<file path="config.mk">
export PLATFORM = asap7
export DESIGN_NAME = timestamp_capture
export DESIGN_NICKNAME = d
export VERILOG_FILES = /design/src/rtl/timestamp_capture.sv
export SDC_FILE = /design/constraint.sdc
export NUM_CORES = 1
export LEC_CHECK = 0
export BUFFER_PORTS_ARGS = -buffer_cell BUFx2_ASAP7_75t_R
export CORE_ASPECT_RATIO = 2
export CORE_UTILIZATION = 60
export CORNER = BC
export DETAILED_ROUTE_END_ITERATION = 10
export GPL_TIMING_DRIVEN = 0
export PLACE_DENSITY_LB_ADDON = 0.2
export SYNTH_ARGS = -nofsm -noshare
export SYNTH_HDL_FRONTEND = slang
export SYNTH_SLANG_ARGS = --single-unit
</file>
<file path="constraint.sdc">
# times in ps, capacitances in fF
create_clock -name clk -period 420 [get_ports clk]
set_clock_uncertainty 10 [all_clocks]
set_input_delay 42 -clock clk [delete_from_list [all_inputs] [get_ports clk]]
set_output_delay 42 -clock clk [all_outputs]
set_load 2 [all_outputs]
</file>
<file path="src/rtl/timestamp_capture.sv">
// timestamp_capture: samples the free-running counter on each rising edge of
// event_in and queues the samples in a small first-word-fall-through FIFO.
// A sticky overflow flag records events lost because the FIFO was full.
// A counter value of zero means the counter is idle, so events are ignored.
module timestamp_capture #(
  parameter int DWIDTH = 8,
  parameter int DEPTH  = 4,
  localparam int AW    = $clog2(DEPTH)
) (
  input  logic              clk,
  input  logic              rst,
  input  logic [DWIDTH-1:0] counter,
  input  logic              event_in,
  output logic [DWIDTH-1:0] ts_data,
  output logic              ts_valid,
  input  logic              ts_ready,
  output logic [AW:0]       level,
  output logic              overflow,
  input  logic              ovf_clear
);

  localparam logic [AW:0] LEVEL_FULL = (AW + 1)'(DEPTH);

  logic [DWIDTH-1:0] mem_q [DEPTH];
  logic [AW-1:0]     rd_ptr_q, rd_ptr_d;
  logic [AW-1:0]     wr_ptr_q, wr_ptr_d;
  logic [AW:0]       level_q, level_d;
  logic              overflow_q, overflow_d;
  logic              event_q, event_d;
  logic              cap, pop, push, full, drop;

  // Edge detect, push/pop decisions and next-state computation.
  always_comb begin
    cap        = event_in & ~event_q & (counter != '0);
    full       = (level_q == LEVEL_FULL);
    pop        = (level_q != '0) & ts_ready;
    // A pop in the same cycle frees the slot, so a full FIFO still accepts.
    push       = cap & (~full | pop);
    drop       = cap & full & ~pop;
    event_d    = event_in;
    rd_ptr_d   = pop  ? rd_ptr_q + AW'(1) : rd_ptr_q;
    wr_ptr_d   = push ? wr_ptr_q + AW'(1) : wr_ptr_q;
    level_d    = level_q;
    case ({push, pop})
      2'b10:   level_d = level_q + (AW + 1)'(1);
      2'b01:   level_d = level_q - (AW + 1)'(1);
      default: level_d = level_q;
    endcase
    // A drop in the same cycle as a clear keeps the flag set.
    overflow_d = drop | (overflow_q & ~ovf_clear);
  end

  // Control state registers; reset discards all queued entries.
  always_ff @(posedge clk) begin
    if (rst) begin
      rd_ptr_q   <= '0;
      wr_ptr_q   <= '0;
      level_q    <= '0;
      overflow_q <= 1'b0;
      event_q    <= 1'b0;
    end else begin
      rd_ptr_q   <= rd_ptr_d;
      wr_ptr_q   <= wr_ptr_d;
      level_q    <= level_d;
      overflow_q <= overflow_d;
      event_q    <= event_d;
    end
  end

  // Storage array; contents need no reset because the head is masked when empty.
  always_ff @(posedge clk) begin
    if (!rst && push) begin
      mem_q[wr_ptr_q] <= counter;
    end
  end

  // Head of queue is presented combinationally (first-word-fall-through).
  always_comb begin
    ts_valid = (level_q != '0);
    ts_data  = ts_valid ? mem_q[rd_ptr_q] : '0;
    level    = level_q;
    overflow = overflow_q;
  end

endmodule

</file>
==> summary.md, run 1 <==
| Metric | Value |
|---|---|
| R2r startpoint | level[0]$_SDFFE_PP0P_ |
| Worst path required time | 368 ps |
| YS warnings | 1 |
| Setup bufs post-CTS | 0 |
| Antenna-violating nets left | 0 |
| Clk buf depth | 2 |
| Hold Path Origin | counter[7] |
| Sw frac | 26.65% |
| Die area | approximately 86 sq um |
| Htree depth | 2 |
| Initial Util | 61.78% |
| RSZ-0062 raised after global routing | no |
| Sequential Power Share | a little under half |
| Die height | 12.16 um |
| Average wire per standard cell | 1.629 um |
| Maximum capacitance violations | 0 |
| Crit path cell chain | BUFx2, NAND2x1, OA211x2, OA21x2, BUFx2 |
| Logic gate share of total power | about a quarter |
| Synth cell types | 32 |
| Hold EP | mem_q[2][7]$_DFFE_PP_ |
| Die W | a little over 7 um |
| WP data arrival | between 200 and 250 ps |
| Leak | about 0.025 uW |
| TNS Setup | 0 ps |
| Final hold slack | around 6.1 ps |
| Sw Pwr | 130.5 uW |
| Critical path fanouts, max | 10 |
| Clk slew on worst S/H paths | between 30 and 40 ps |
| Worst Hold Path Cells | 2 |
| Max incr delay on CP | 55 ps |
| Vias per cell | 5.824 |
| Routability cong. | approximately 0.54 |
| Initial DRT Pass Iterations | 3 |
| Crit path max-delay family | flip-flops |
| Kind of critical path | reg2out |
| First-pass GRT wire length | 902 um |
| Syn nets | approximately 240 |
| Max-slew headroom | 82.93% |
| Worst R2R Setup Slack | 217 ps |
| Cell Rows | 37 |
| Total Routed Length | roughly 550 um |
| CTS tree | built |
| Final Critical Period | between 200 and 300 ps |
| Core area | between 50 and 60 sq um |
| Slew @ Worst Pin | between 50 and 60 ps |
| R2R Path End | mem_q[0][3]$_DFFE_PP_ |
| Most numerous cell on the critical path | BUFx2 |
| Worst skew pair latency | ~43 ps |
| Antenna cells | 0 |
| Proportion of layout cells with a drive suffix above 1 | about 47% |
| Highest clock rate | roughly 3.9 GHz |
| Startpoint Class | flop |
| Pwr Density | between 10000 and 15000 nW/um^2 |
| Internal power | 359.3 uW |
| Area Overhead vs Synth | 17.92% |
| Syn Area/Cell | 0.1348 sq um |
| Status | finished, final reports clean |
| Final setup vio count | 0 |
| Final Max Slew Viols | 0 |
| Nets | approximately 280 |
| Final Cycle Share | between 60% and 70% |
| Vias in the first global route | 2018 |
| Drt initial violations | 43 |
| Root Driver | BUFx2 |
| Cell count after synthesis | 230 |
| Sequential fraction of the synthesis area | between 40% and 50% |
| Worst reg2reg path depth | 7 |
| Peak supply drop | approximately 7 mV |
| CP endpoint kind | output pin |
| PortBufs | 25 |
| Hpwl dp | 408.5 um |
| Worst Path Buf+Inv | 2 |
| Number of placed I/O pins | 26 |
| Mapped Area | around 31 sq um |
| Pin count of the biggest net entering global routing | 16 |
| Via Count | ~2000 |
| Crit-path slowest cell | DFFHQNx1 |
| Clock power frac | between 20% and 30% |
| Sink Count | 43 |
| Fin. Hold Viols | 0 |
| CTS buffer count | 5 |
| Worst path depth | 5 |
| Hold Crit Class | in2reg |
| Aggregate global-route resource usage | ~8.4% |
| Total congestion overflow | 0 |
| Yosys reg bits | between 40 and 50 |
| Drt drc | 0 |
## cells in the final DEF, fill, tap and decap left out, drive strengths merged
master / n
AND2: 7
NAND2: 43
AND4: 3
AOI21: 1
OAI21: 3
AOI211: 1
OA211: 16
XOR2: 1
INV: 26
OAI22: 1
AND3: 5
AND5: 1
OR4: 3
OR3: 4
NAND3: 1
DFFHQN: 43
BUF: 48
XNOR2: 1
OR5: 3
OR2: 2
AO21: 11
NOR2: 9
OA21: 33
## per-layer routing
layer | global-route usage (%) | vias up | wire [um]
M7 | 0 | - | 0
M6 | 0 | 0 | 0
M5 | 2.916 | 0 | 13
M4 | 3.016 | 13 | 35
M3 | 19.75 | 68 | 323
M2 | 14.36 | 1061 | 181
M1 | - | 838 | -
## metrics by stage
step	util (%)	power [uW]	area [sq um]	std cells	worst slack, ps
after global placement	69.72	352.7	34.98	329	199.0
final	72.86	489.9	36.55	340	164.0
after detailed placement	69.72	354.2	34.98	329	198.5
after CTS	72.71	490.5	36.48	339	164.2
after global routing	72.86	502.8	36.55	340	155.0
after floorplan	-	333.8	31.00	230	228.6
## synth_stat cells, drive strengths merged
| master | n | area share, % |
|---|---|---|
| OR5 | 3 | 1.1 |
| XOR2 | 1 | 0.52 |
| NOR2 | 9 | 2.5 |
| AND4 | 3 | 1.1 |
| INV | 25 | 4.1 |
| OR2 | 2 | 0.66 |
| NAND2 | 43 | 12 |
| NAND3 | 1 | 0.94 |
| OA211 | 16 | 6.0 |
| AO21 | 11 | 3.5 |
| OAI22 | 1 | 0.47 |
| AND5 | 1 | 0.94 |
| OAI21 | 3 | 1.1 |
| DFFHQN | 43 | 40 |
| OR4 | 3 | 1.0 |
| AOI211 | 1 | 0.56 |
| OR3 | 4 | 1.1 |
| AND2 | 7 | 2.0 |
| OA21 | 33 | 11 |
| XNOR2 | 1 | 0.52 |
| AND3 | 5 | 1.4 |
| AOI21 | 1 | 0.38 |
| BUF | 13 | 6.5 |
## cell type report
| class | instances | area [sq um] |
|---|---|---|
| Timing Repair Buffer | 28 | 2.041 |
| Inverter | 25 | 1.268 |
| Tap cell | 74 | 2.158 |
| Multi-Input combinational cell | 149 | 15.16 |
| Clock buffer | 7 | 1.239 |
| Sequential cell | 43 | 12.54 |
| Clock inverter | 1 | 0.1166 |
| Buffer | 13 | 2.027 |
| Fill cell | 282 | 13.62 |
## state kept, by name, summed over array words and instances, names as in the netlist, named ones only
signal    flops
overflow      1
mem_q        32
rd_ptr_q      2
event_q       1
level         3
wr_ptr_q      2
## repair_timing
item / 4_1_cts / 5_1_grt
gates resized for setup: 0 / 0
hold endpoints to repair: 2 / 1
setup endpoints to repair: 0 / 0
hold buffers: 2 / 1
## logic make-up (layout without fill, tap and decap cells)
group,after synthesis,in the layout,share of synthesized area [%]
AO/OA/AOI/OAI,66,66,22.91
XOR/XNOR,2,2,1.035
buffers and inverters,38,74,10.63
flip-flops,43,43,40.45
AND/OR/NAND/NOR,81,81,24.98
## power groups by stage
stage,Combinational [uW],Sequential [uW],Clock (uW)
final,124,225,141
after global routing,130,227,146
after CTS,124,225,141
after detailed placement,123,231,0
after global placement,122,231,0
after floorplan,104,229,0
## how the worst max path moves through the flow
stage                                       end  slack (ps)                   from
final                                ts_data[4]         164                   flop
after global placement    mem_q[1][7]$_DFFE_PP_         199             counter[1]
after CTS                            ts_data[4]         164                   flop
after global routing                 ts_data[4]         155                   flop
after detailed placement  mem_q[3][7]$_DFFE_PP_         198             counter[1]
after floorplan           mem_q[0][3]$_DFFE_PP_         229  level[0]$_SDFFE_PP0P_
Note: power is estimated with default switching activity, not from simulation.
==> run 2, diff against run 1 <==
- ABC_AREA: unset -> 1
- CORE_UTILIZATION: 60 -> 53
- clock period: 420 -> 210 ps (I/O delays scaled with it)
==> summary.md, run 2 <==
| Metric | Value |
|---|---|
| CTS buffer count | 5 (unchanged) |
| Routability cong. | 0.5091 (was 0.5400) |
| Dpl cells | 337 (was 329) |
| Synth top area share | 40.95% (was 40.45%) |
| Worst reg2reg path depth | 9 (was 7) |
| WP data arrival | 183 ps (was 204 ps) |
| Max incr delay on CP | 40 ps (was 55 ps) |
| Startpoint Class | flop (unchanged) |
| Top Metal Used | M5 (unchanged) |
| Vias per cell | 5.759 (was 5.824) |
| Final Critical Period | about 210 ps |
| Total congestion overflow | 0 (unchanged) |
| Ranking of synthesized cells by area | DFFHQNx1, AO21x1, OAI21x1, NOR2x1, AOI21x1 (was DFFHQNx1, NAND2x1, OA21x2, OA211x2, BUFx6f) |
| Average wire per standard cell | 1.611 um (was 1.629 um) |
| Most frequent cells in the layout | AO21x1, DFFHQNx1, BUFx2 (was NAND2x1, DFFHQNx1, BUFx2) |
| Sink Count | 43 (unchanged) |
| DR WL M3 | 359 um (was 323 um) |
| Clk slew on worst S/H paths | 29 ps (was 33 ps) |
| Worst Path Buf+Inv | 4 (was 2) |
| Reg with most FFs | mem_q (unchanged) |
| Root Driver | BUFx2 (unchanged) |
| Worst Hold Path Cells | 4 (was 2) |
| CP endpoint kind | output pin (unchanged) |
| Die W | 7.374 um (was 7.082 um) |
| Die height | 12.75 um (was 12.16 um) |
| Pin count of the biggest net entering global routing | 14 (was 16) |
| Post-route setup slack | -3.534 ps (was 164.0 ps) |
| Most frequent cell after synthesis | AO21x1 |
| Final Cycle Share | 101.7% |
| Drt initial violations | 17 (was 43) |
| Initial DRT Pass Iterations | 2 (was 3) |
| Initial Util | 54.39% (was 61.78%) |
| Status | finished with violations (was finished, final reports clean) |
| Synth top cells by count | AO21x1, DFFHQNx1, OAI21x1 (was DFFHQNx1, NAND2x1, OA21x2) |
| Number of placed I/O pins | 26 (unchanged) |
| Peak supply drop | 12.66 mV (was 6.840 mV) |
| Area Overhead vs Synth | 23.76% (was 17.92%) |
| Worst path required time | 179 ps (was 368 ps) |
| R2R Path End | level[1]$_SDFFE_PP0P_ (was mem_q[0][3]$_DFFE_PP_) |
| Final Max Slew Viols | 0 (unchanged) |
| TNS Setup | -16.10 ps (was 0 ps) |
| Die area | 94.00 sq um (was 86.15 sq um) |
| Nets | 304 (was 278) |
| Crit-path slowest cell | DFFHQNx1 (unchanged) |
| Max-slew headroom | 80.23% (was 82.93%) |
| Cell Rows | 39 (was 37) |
| Clk buf depth | 2 (unchanged) |
| Syn Area/Cell | 0.1308 sq um (was 0.1348 sq um) |
| Drt drc | 0 (unchanged) |
| Pwr Density | 29770 nW/um^2 (was 13400 nW/um^2) |
| Detailed-routing wirelength on M2 | 184 um (was 181 um) |
| Htree depth | 2 (unchanged) |
| Fin. Hold Viols | 0 (unchanged) |
| Hold Path Origin | counter[3] (was counter[7]) |
| Antenna-violating nets left | 0 (unchanged) |
| Fraction of registers with async set/reset | 0% (unchanged) |
| Yosys reg bits | 43 (unchanged) |
| Maximum capacitance violations | 0 (unchanged) |
| Most common cell after layout, fill and taps aside | AO21x1 |
| Core Util, Final | 67.31% (was 72.86%) |
| Sw Pwr | 373.6 uW (was 130.5 uW) |
| Crit path max-delay family | buffers and inverters (was flip-flops) |
| FILL cells | 325 (was 282) |
| Max FFs per register | 32 (unchanged) |
| Critical path fanouts, max | 6 (was 10) |
| Logic gate share of total power | 39.4% (was 25.3%) |
| Dominant synthesized flop cell | DFFHQNx1 (unchanged) |
| Kind of critical path | reg2out (unchanged) |
| Antenna cells | 0 (unchanged) |
| CTS tree | built (unchanged) |
| Design area | 37.89 sq um (was 36.55 sq um) |
| Worst skew pair latency | 41 ps (was 43 ps) |
| M4 Wirelength | 36 um (was 35 um) |
| Clock power frac | 16.2% (was 28.7%) |
| Total Power | 1128 uW (was 489.9 uW) |
| Final setup vio count | 7 (was 0) |
| Core area | 56.29 sq um (was 50.17 sq um) |
| Failing checks | negative setup slack |
| Crit path cell chain | BUFx3, INVx4, BUFx6f, AO21x1, AO21x1, AOI21x1, BUFx3 (was BUFx2, NAND2x1, OA211x2, OA21x2, BUFx2) |
| Mapped Area | 30.62 sq um (was 31.00 sq um) |
| Hold Crit Class | in2reg (unchanged) |
| Via Count | 2131 (was 1980) |
| Area after DPL | 34.72 sq um (was 34.98 sq um) |
| RSZ-0062 raised after global routing | yes (was no) |
| Total Routed Length | 596 um (was 554 um) |
| Cell count after synthesis | 234 (was 230) |
| Sequential Power Share | 44.4% (was 46.0%) |
| Aggregate global-route resource usage | 8.365% (was 8.366%) |
| Worst R2R Setup Slack | 4 ps (was 217 ps) |
| Sw frac | 33.12% (was 26.65%) |
| YS warnings | 1 (unchanged) |
| PortBufs | 25 (unchanged) |
| Internal power | 754.4 uW (was 359.3 uW) |
| First-pass GRT wire length | 972 um (was 902 um) |
| Proportion of layout cells with a drive suffix above 1 | 32.88% (was 46.99%) |
| Hold EP | mem_q[1][3]$_DFFE_PP_ (was mem_q[2][7]$_DFFE_PP_) |
| Synth area leader | DFFHQNx1 (unchanged) |
| Syn nets | 247 (was 243) |
| Highest clock rate | about 4.7 GHz |
| Hpwl dp | 458.7 um (was 408.5 um) |
| Leak | 0.02178 uW (was 0.02512 uW) |
| Slew @ Worst Pin | 63.26 ps (was 54.63 ps) |
| Sequential fraction of the synthesis area | 40.95% (was 40.45%) |
| Vias in the first global route | 2170 (was 2018) |
| Final non-filler cell total | 370 (was 340) |
| R2r startpoint | level[0]$_SDFFE_PP0P_ (unchanged) |
| Synth cell types | 21 (was 32) |
-- run 2: cell families after synthesis --
family | synth area share (%)
simple gates | 14.81
compound gates | 38.00
buf+inv | 6.238
flops | 40.95
-- run 2: power groups by stage --
stage / combinational (uW) / sequential [uW] / clock, uW
floorplan: 342 / 508 / 0
global placement: 403 / 513 / 0
detailed placement: 407 / 514 / 0
CTS: 439 / 501 / 184
global route: 464 / 506 / 194
finish: 444 / 501 / 183
-- run 2: worst max-delay path by stage --
stage	startpoint	to	slack (ps)	cells after the start
2_1_floorplan	level[0]$_SDFFE_PP0P_	mem_q[0][0]$_DFFE_PP_	23	7
3_3_place_gp	flop	ts_data[0]	9	7
3_5_place_dp	flop	ts_data[1]	10	7
4_1_cts	flop	ts_data[1]	-5	7
5_1_grt	flop	ts_data[0]	-11	7
6_report	flop	ts_data[0]	-4	7
-- run 2: final cells by class --
type	count	area, sq um	area share, %
well taps	78	2.274	6.002
clock inverters	1	0.07290	0.1924
flip-flops and latches	43	12.54	33.09
clock buffers	7	0.7144	1.885
repair buffers	50	3.937	10.39
plain buffers	8	1.079	2.847
inverters	23	1.108	2.924
multi-input cells	160	16.17	42.67
-- run 2: metrics by stage --
stage / setup WS, ps / hold WS (ps)
after floorplan: 22.56 / 5.734
after global placement: 9.429 / 22.99
after detailed placement: 9.516 / 23.29
after CTS: -4.897 / 2.142
after global routing: -10.95 / 0.7123
final: -3.534 / 3.339
-- run 2: routing by layer --
metal	GRT usage, %	vias to the layer above
M1	-	908
M2	14.13	1144
M3	19.84	63
M4	3.233	16
M5	2.696	0
M6	0	0
M7	0	-
-- run 2: timing repair --
| action | 4_1_cts | 5_1_grt |
|---|---|---|
| hold buffers | 16 | 0 |
| resized for setup | 17 | 3 |
| endpoints found under the setup margin | 8 | 31 |
| pin swaps | 2 | 3 |
| hold endpoints to repair | 37 | 0 |
| setup buffers | 4 | 5 |
-- run 2: worst min-delay path: stages --
cell     delay (ps)
BUFx2            10
BUFx2            13
INVx1            15
OAI21x1           8
==> run 3, diff against run 2 <==
- CORE_MARGIN: unset -> 1.2
==> summary.md, run 3 (synthesis gave the netlist of run 2 again) <==
| Metric | Value |
|---|---|
| Root Driver | BUFx2 (unchanged) |
| Hpwl dp | 452.7 um (was 458.7 um) |
| Pwr Density | 29890 nW/um^2 (was 29770 nW/um^2) |
| Crit-path slowest cell | DFFHQNx1 (unchanged) |
| Dpl ws | 11.72 ps (was 9.516 ps) |
| Logic gate share of total power | 39.4% (about the same) |
| Via Count | 2122 (was 2131) |
| Die area | 102.2 sq um (was 94.00 sq um) |
| CP endpoint kind | output pin (unchanged) |
| Drt drc | 0 (unchanged) |
| Crit path cell chain | BUFx6f, INVx6, BUFx12f, AO21x1, AO21x1, AOI21x1, BUFx3 (was BUFx3, INVx4, BUFx6f, AO21x1, AO21x1, AOI21x1, BUFx3) |
| Worst Hold Path Cells | 4 (unchanged) |
| PortBufs | 25 (unchanged) |
| Hold EP | mem_q[0][1]$_DFFE_PP_ (was mem_q[1][3]$_DFFE_PP_) |
| Most numerous cell on the critical path | AO21x1 |
| Max-slew headroom | 79.64% (was 80.23%) |
| Proportion of layout cells with a drive suffix above 1 | 31.94% (was 32.88%) |
| Kind of critical path | reg2out (unchanged) |
| Die height | 13.15 um (was 12.75 um) |
| Clock power frac | 16.3% (was 16.2%) |
| Clk slew on worst S/H paths | 30 ps (was 29 ps) |
| Max FFs per register | 32 (unchanged) |
| Die W | 7.774 um (was 7.374 um) |
| Nets | 300 (was 304) |
| Startpoint Class | flop (unchanged) |
| Final Cycle Share | 101.6% (was 101.7%) |
| Total Routed Length | 585 um (was 596 um) |
| Post-route setup slack | -3.290 ps (was -3.534 ps) |
| Initial Util | 54.94% (was 54.39%) |
| Vias in the first global route | 2127 (was 2170) |
| Highest clock rate | 4.688 GHz (was 4.683 GHz) |
| Status | finished with violations (unchanged) |
| Sw Pwr | 373.3 uW (was 373.6 uW) |
| Aggregate global-route resource usage | 7.412% (was 8.365%) |
| Final Max Slew Viols | 0 (unchanged) |
| Sink Count | 43 (unchanged) |
| Hold Crit Class | in2reg (unchanged) |
| Hold Path Origin | counter[1] (was counter[3]) |
| WP data arrival | 182 ps (was 183 ps) |
| Final hold slack | 3.512 ps (was 3.339 ps) |
| Slew @ Worst Pin | 65.14 ps (was 63.26 ps) |
| Average wire per standard cell | 1.598 um (was 1.611 um) |
| RSZ-0062 raised after global routing | yes (unchanged) |
| Htree depth | 2 (unchanged) |
| Fin. Hold Viols | 0 (unchanged) |
| Most frequent cells in the layout | AO21x1, DFFHQNx1, BUFx2 (unchanged) |
| Cell Rows | 39 (unchanged) |
| Final Critical Period | 213.3 ps (was 213.5 ps) |
| Max incr delay on CP | 43 ps (was 40 ps) |
| Worst skew pair latency | 41 ps (about the same) |
| Failing checks | negative setup slack (unchanged) |
| Initial DRT Pass Iterations | 3 (was 2) |
| Internal power | 755.9 uW (was 754.4 uW) |
| Worst R2R Setup Slack | 6 ps (was 4 ps) |
| Critical path fanouts, max | 8 (was 6) |
| Maximum capacitance violations | 0 (unchanged) |
| Pin count of the biggest net entering global routing | 14 (unchanged) |
| Antenna cells | 0 (unchanged) |
| Reg with most FFs | mem_q (unchanged) |
| Worst Path Buf+Inv | 4 (unchanged) |
| Number of placed I/O pins | 26 (unchanged) |
| R2r startpoint | level[0]$_SDFFE_PP0P_ (unchanged) |
| Crit path max-delay family | buffers and inverters (unchanged) |
| Total Power | 1129 uW (was 1128 uW) |
| Most common cell after layout, fill and taps aside | AO21x1 (unchanged) |
| Routability cong. | 0.4944 (was 0.5091) |
| Sequential Power Share | 44.4% (about the same) |
| First-pass GRT wire length | 961 um (was 972 um) |
| Total congestion overflow | 0 (unchanged) |
| Final setup vio count | 2 (was 7) |
| Worst path required time | 179 ps (about the same) |
| Worst path depth | 7 (unchanged) |
| Core area | 55.72 sq um (was 56.29 sq um) |
| Area Overhead vs Synth | 23.38% (was 23.76%) |
| R2R Path End | level[0]$_SDFFE_PP0P_ (was level[1]$_SDFFE_PP0P_) |
| Sw frac | 33.06% (was 33.12%) |
| Peak supply drop | 11.58 mV (was 12.66 mV) |
| CTS buffer count | 5 (unchanged) |
| Antenna-violating nets left | 0 (unchanged) |
| CTS tree | built (unchanged) |
| Vias per cell | 5.798 (was 5.759) |
| Worst reg2reg path depth | 9 (unchanged) |
| Core Util, Final | 67.79% (was 67.31%) |
| Drt initial violations | 25 (was 17) |
| Leak | 0.02192 uW (was 0.02178 uW) |
| Clk buf depth | 2 (unchanged) |
[run 3: worst max-delay path by stage]
stage                           from               endpoint  slack [ps]
3_5_place_dp                    flop             ts_data[1]          12
4_1_cts                         flop             ts_data[1]          -4
2_1_floorplan  level[0]$_SDFFE_PP0P_  mem_q[0][0]$_DFFE_PP_          23
5_1_grt                         flop             ts_data[1]         -12
3_3_place_gp                    flop             ts_data[1]          11
6_report                        flop             ts_data[1]          -3
[run 3: area by class of cell]
cell class / count / area (sq um)
clock buffer: 7 / 0.7144
fill: 297 / 17.95
inverter: 23 / 1.181
tap: 78 / 2.274
timing repair buffer: 46 / 3.572
buffer: 8 / 1.254
sequential: 43 / 12.54
multi-input combinational: 160 / 16.17
clock inverter: 1 / 0.07290
[run 3: routing by layer]
metal	up-vias	track usage, %	wire length (um)
M1	900	-	-
M2	1130	12.70	188
M3	73	17.55	343
M4	19	2.227	33
M5	0	2.844	19
M6	0	0	0
M7	-	0	0
[run 3: through the flow]
stage / cells / area (sq um) / setup TNS [ps]
CTS: 362 / 37.24 / -14.02
detailed placement: 337 / 34.72 / 0
finish: 366 / 37.78 / -5.962
global placement: 337 / 34.72 / 0
global route: 366 / 37.78 / -51.48
floorplan: 234 / 30.62 / 0
[run 3: power groups by stage]
stage	Clock [uW]	Sequential, uW	Combinational, uW
after floorplan	0	508	342
after global placement	0	513	403
after detailed placement	0	514	406
after CTS	186	501	433
after global routing	194	506	465
final	184	501	445
[run 3: repair_timing]
action	CTS	global route
hold buffers	16	0
pin swaps	4	0
setup buffers	1	4
gates resized for setup	19	11
endpoints found under the setup margin	8	12
gates cloned	0	0
endpoints found under the hold margin	37	0
[run 3: worst reg2reg max path: cells and delay by family, from the launching register on]
family | cells | stage delay, ps
AO/OA/AOI/OAI | 1 | 9
buffers and inverters | 3 | 46
flip-flops | 1 | 50
AND/OR/NAND/NOR | 5 | 85
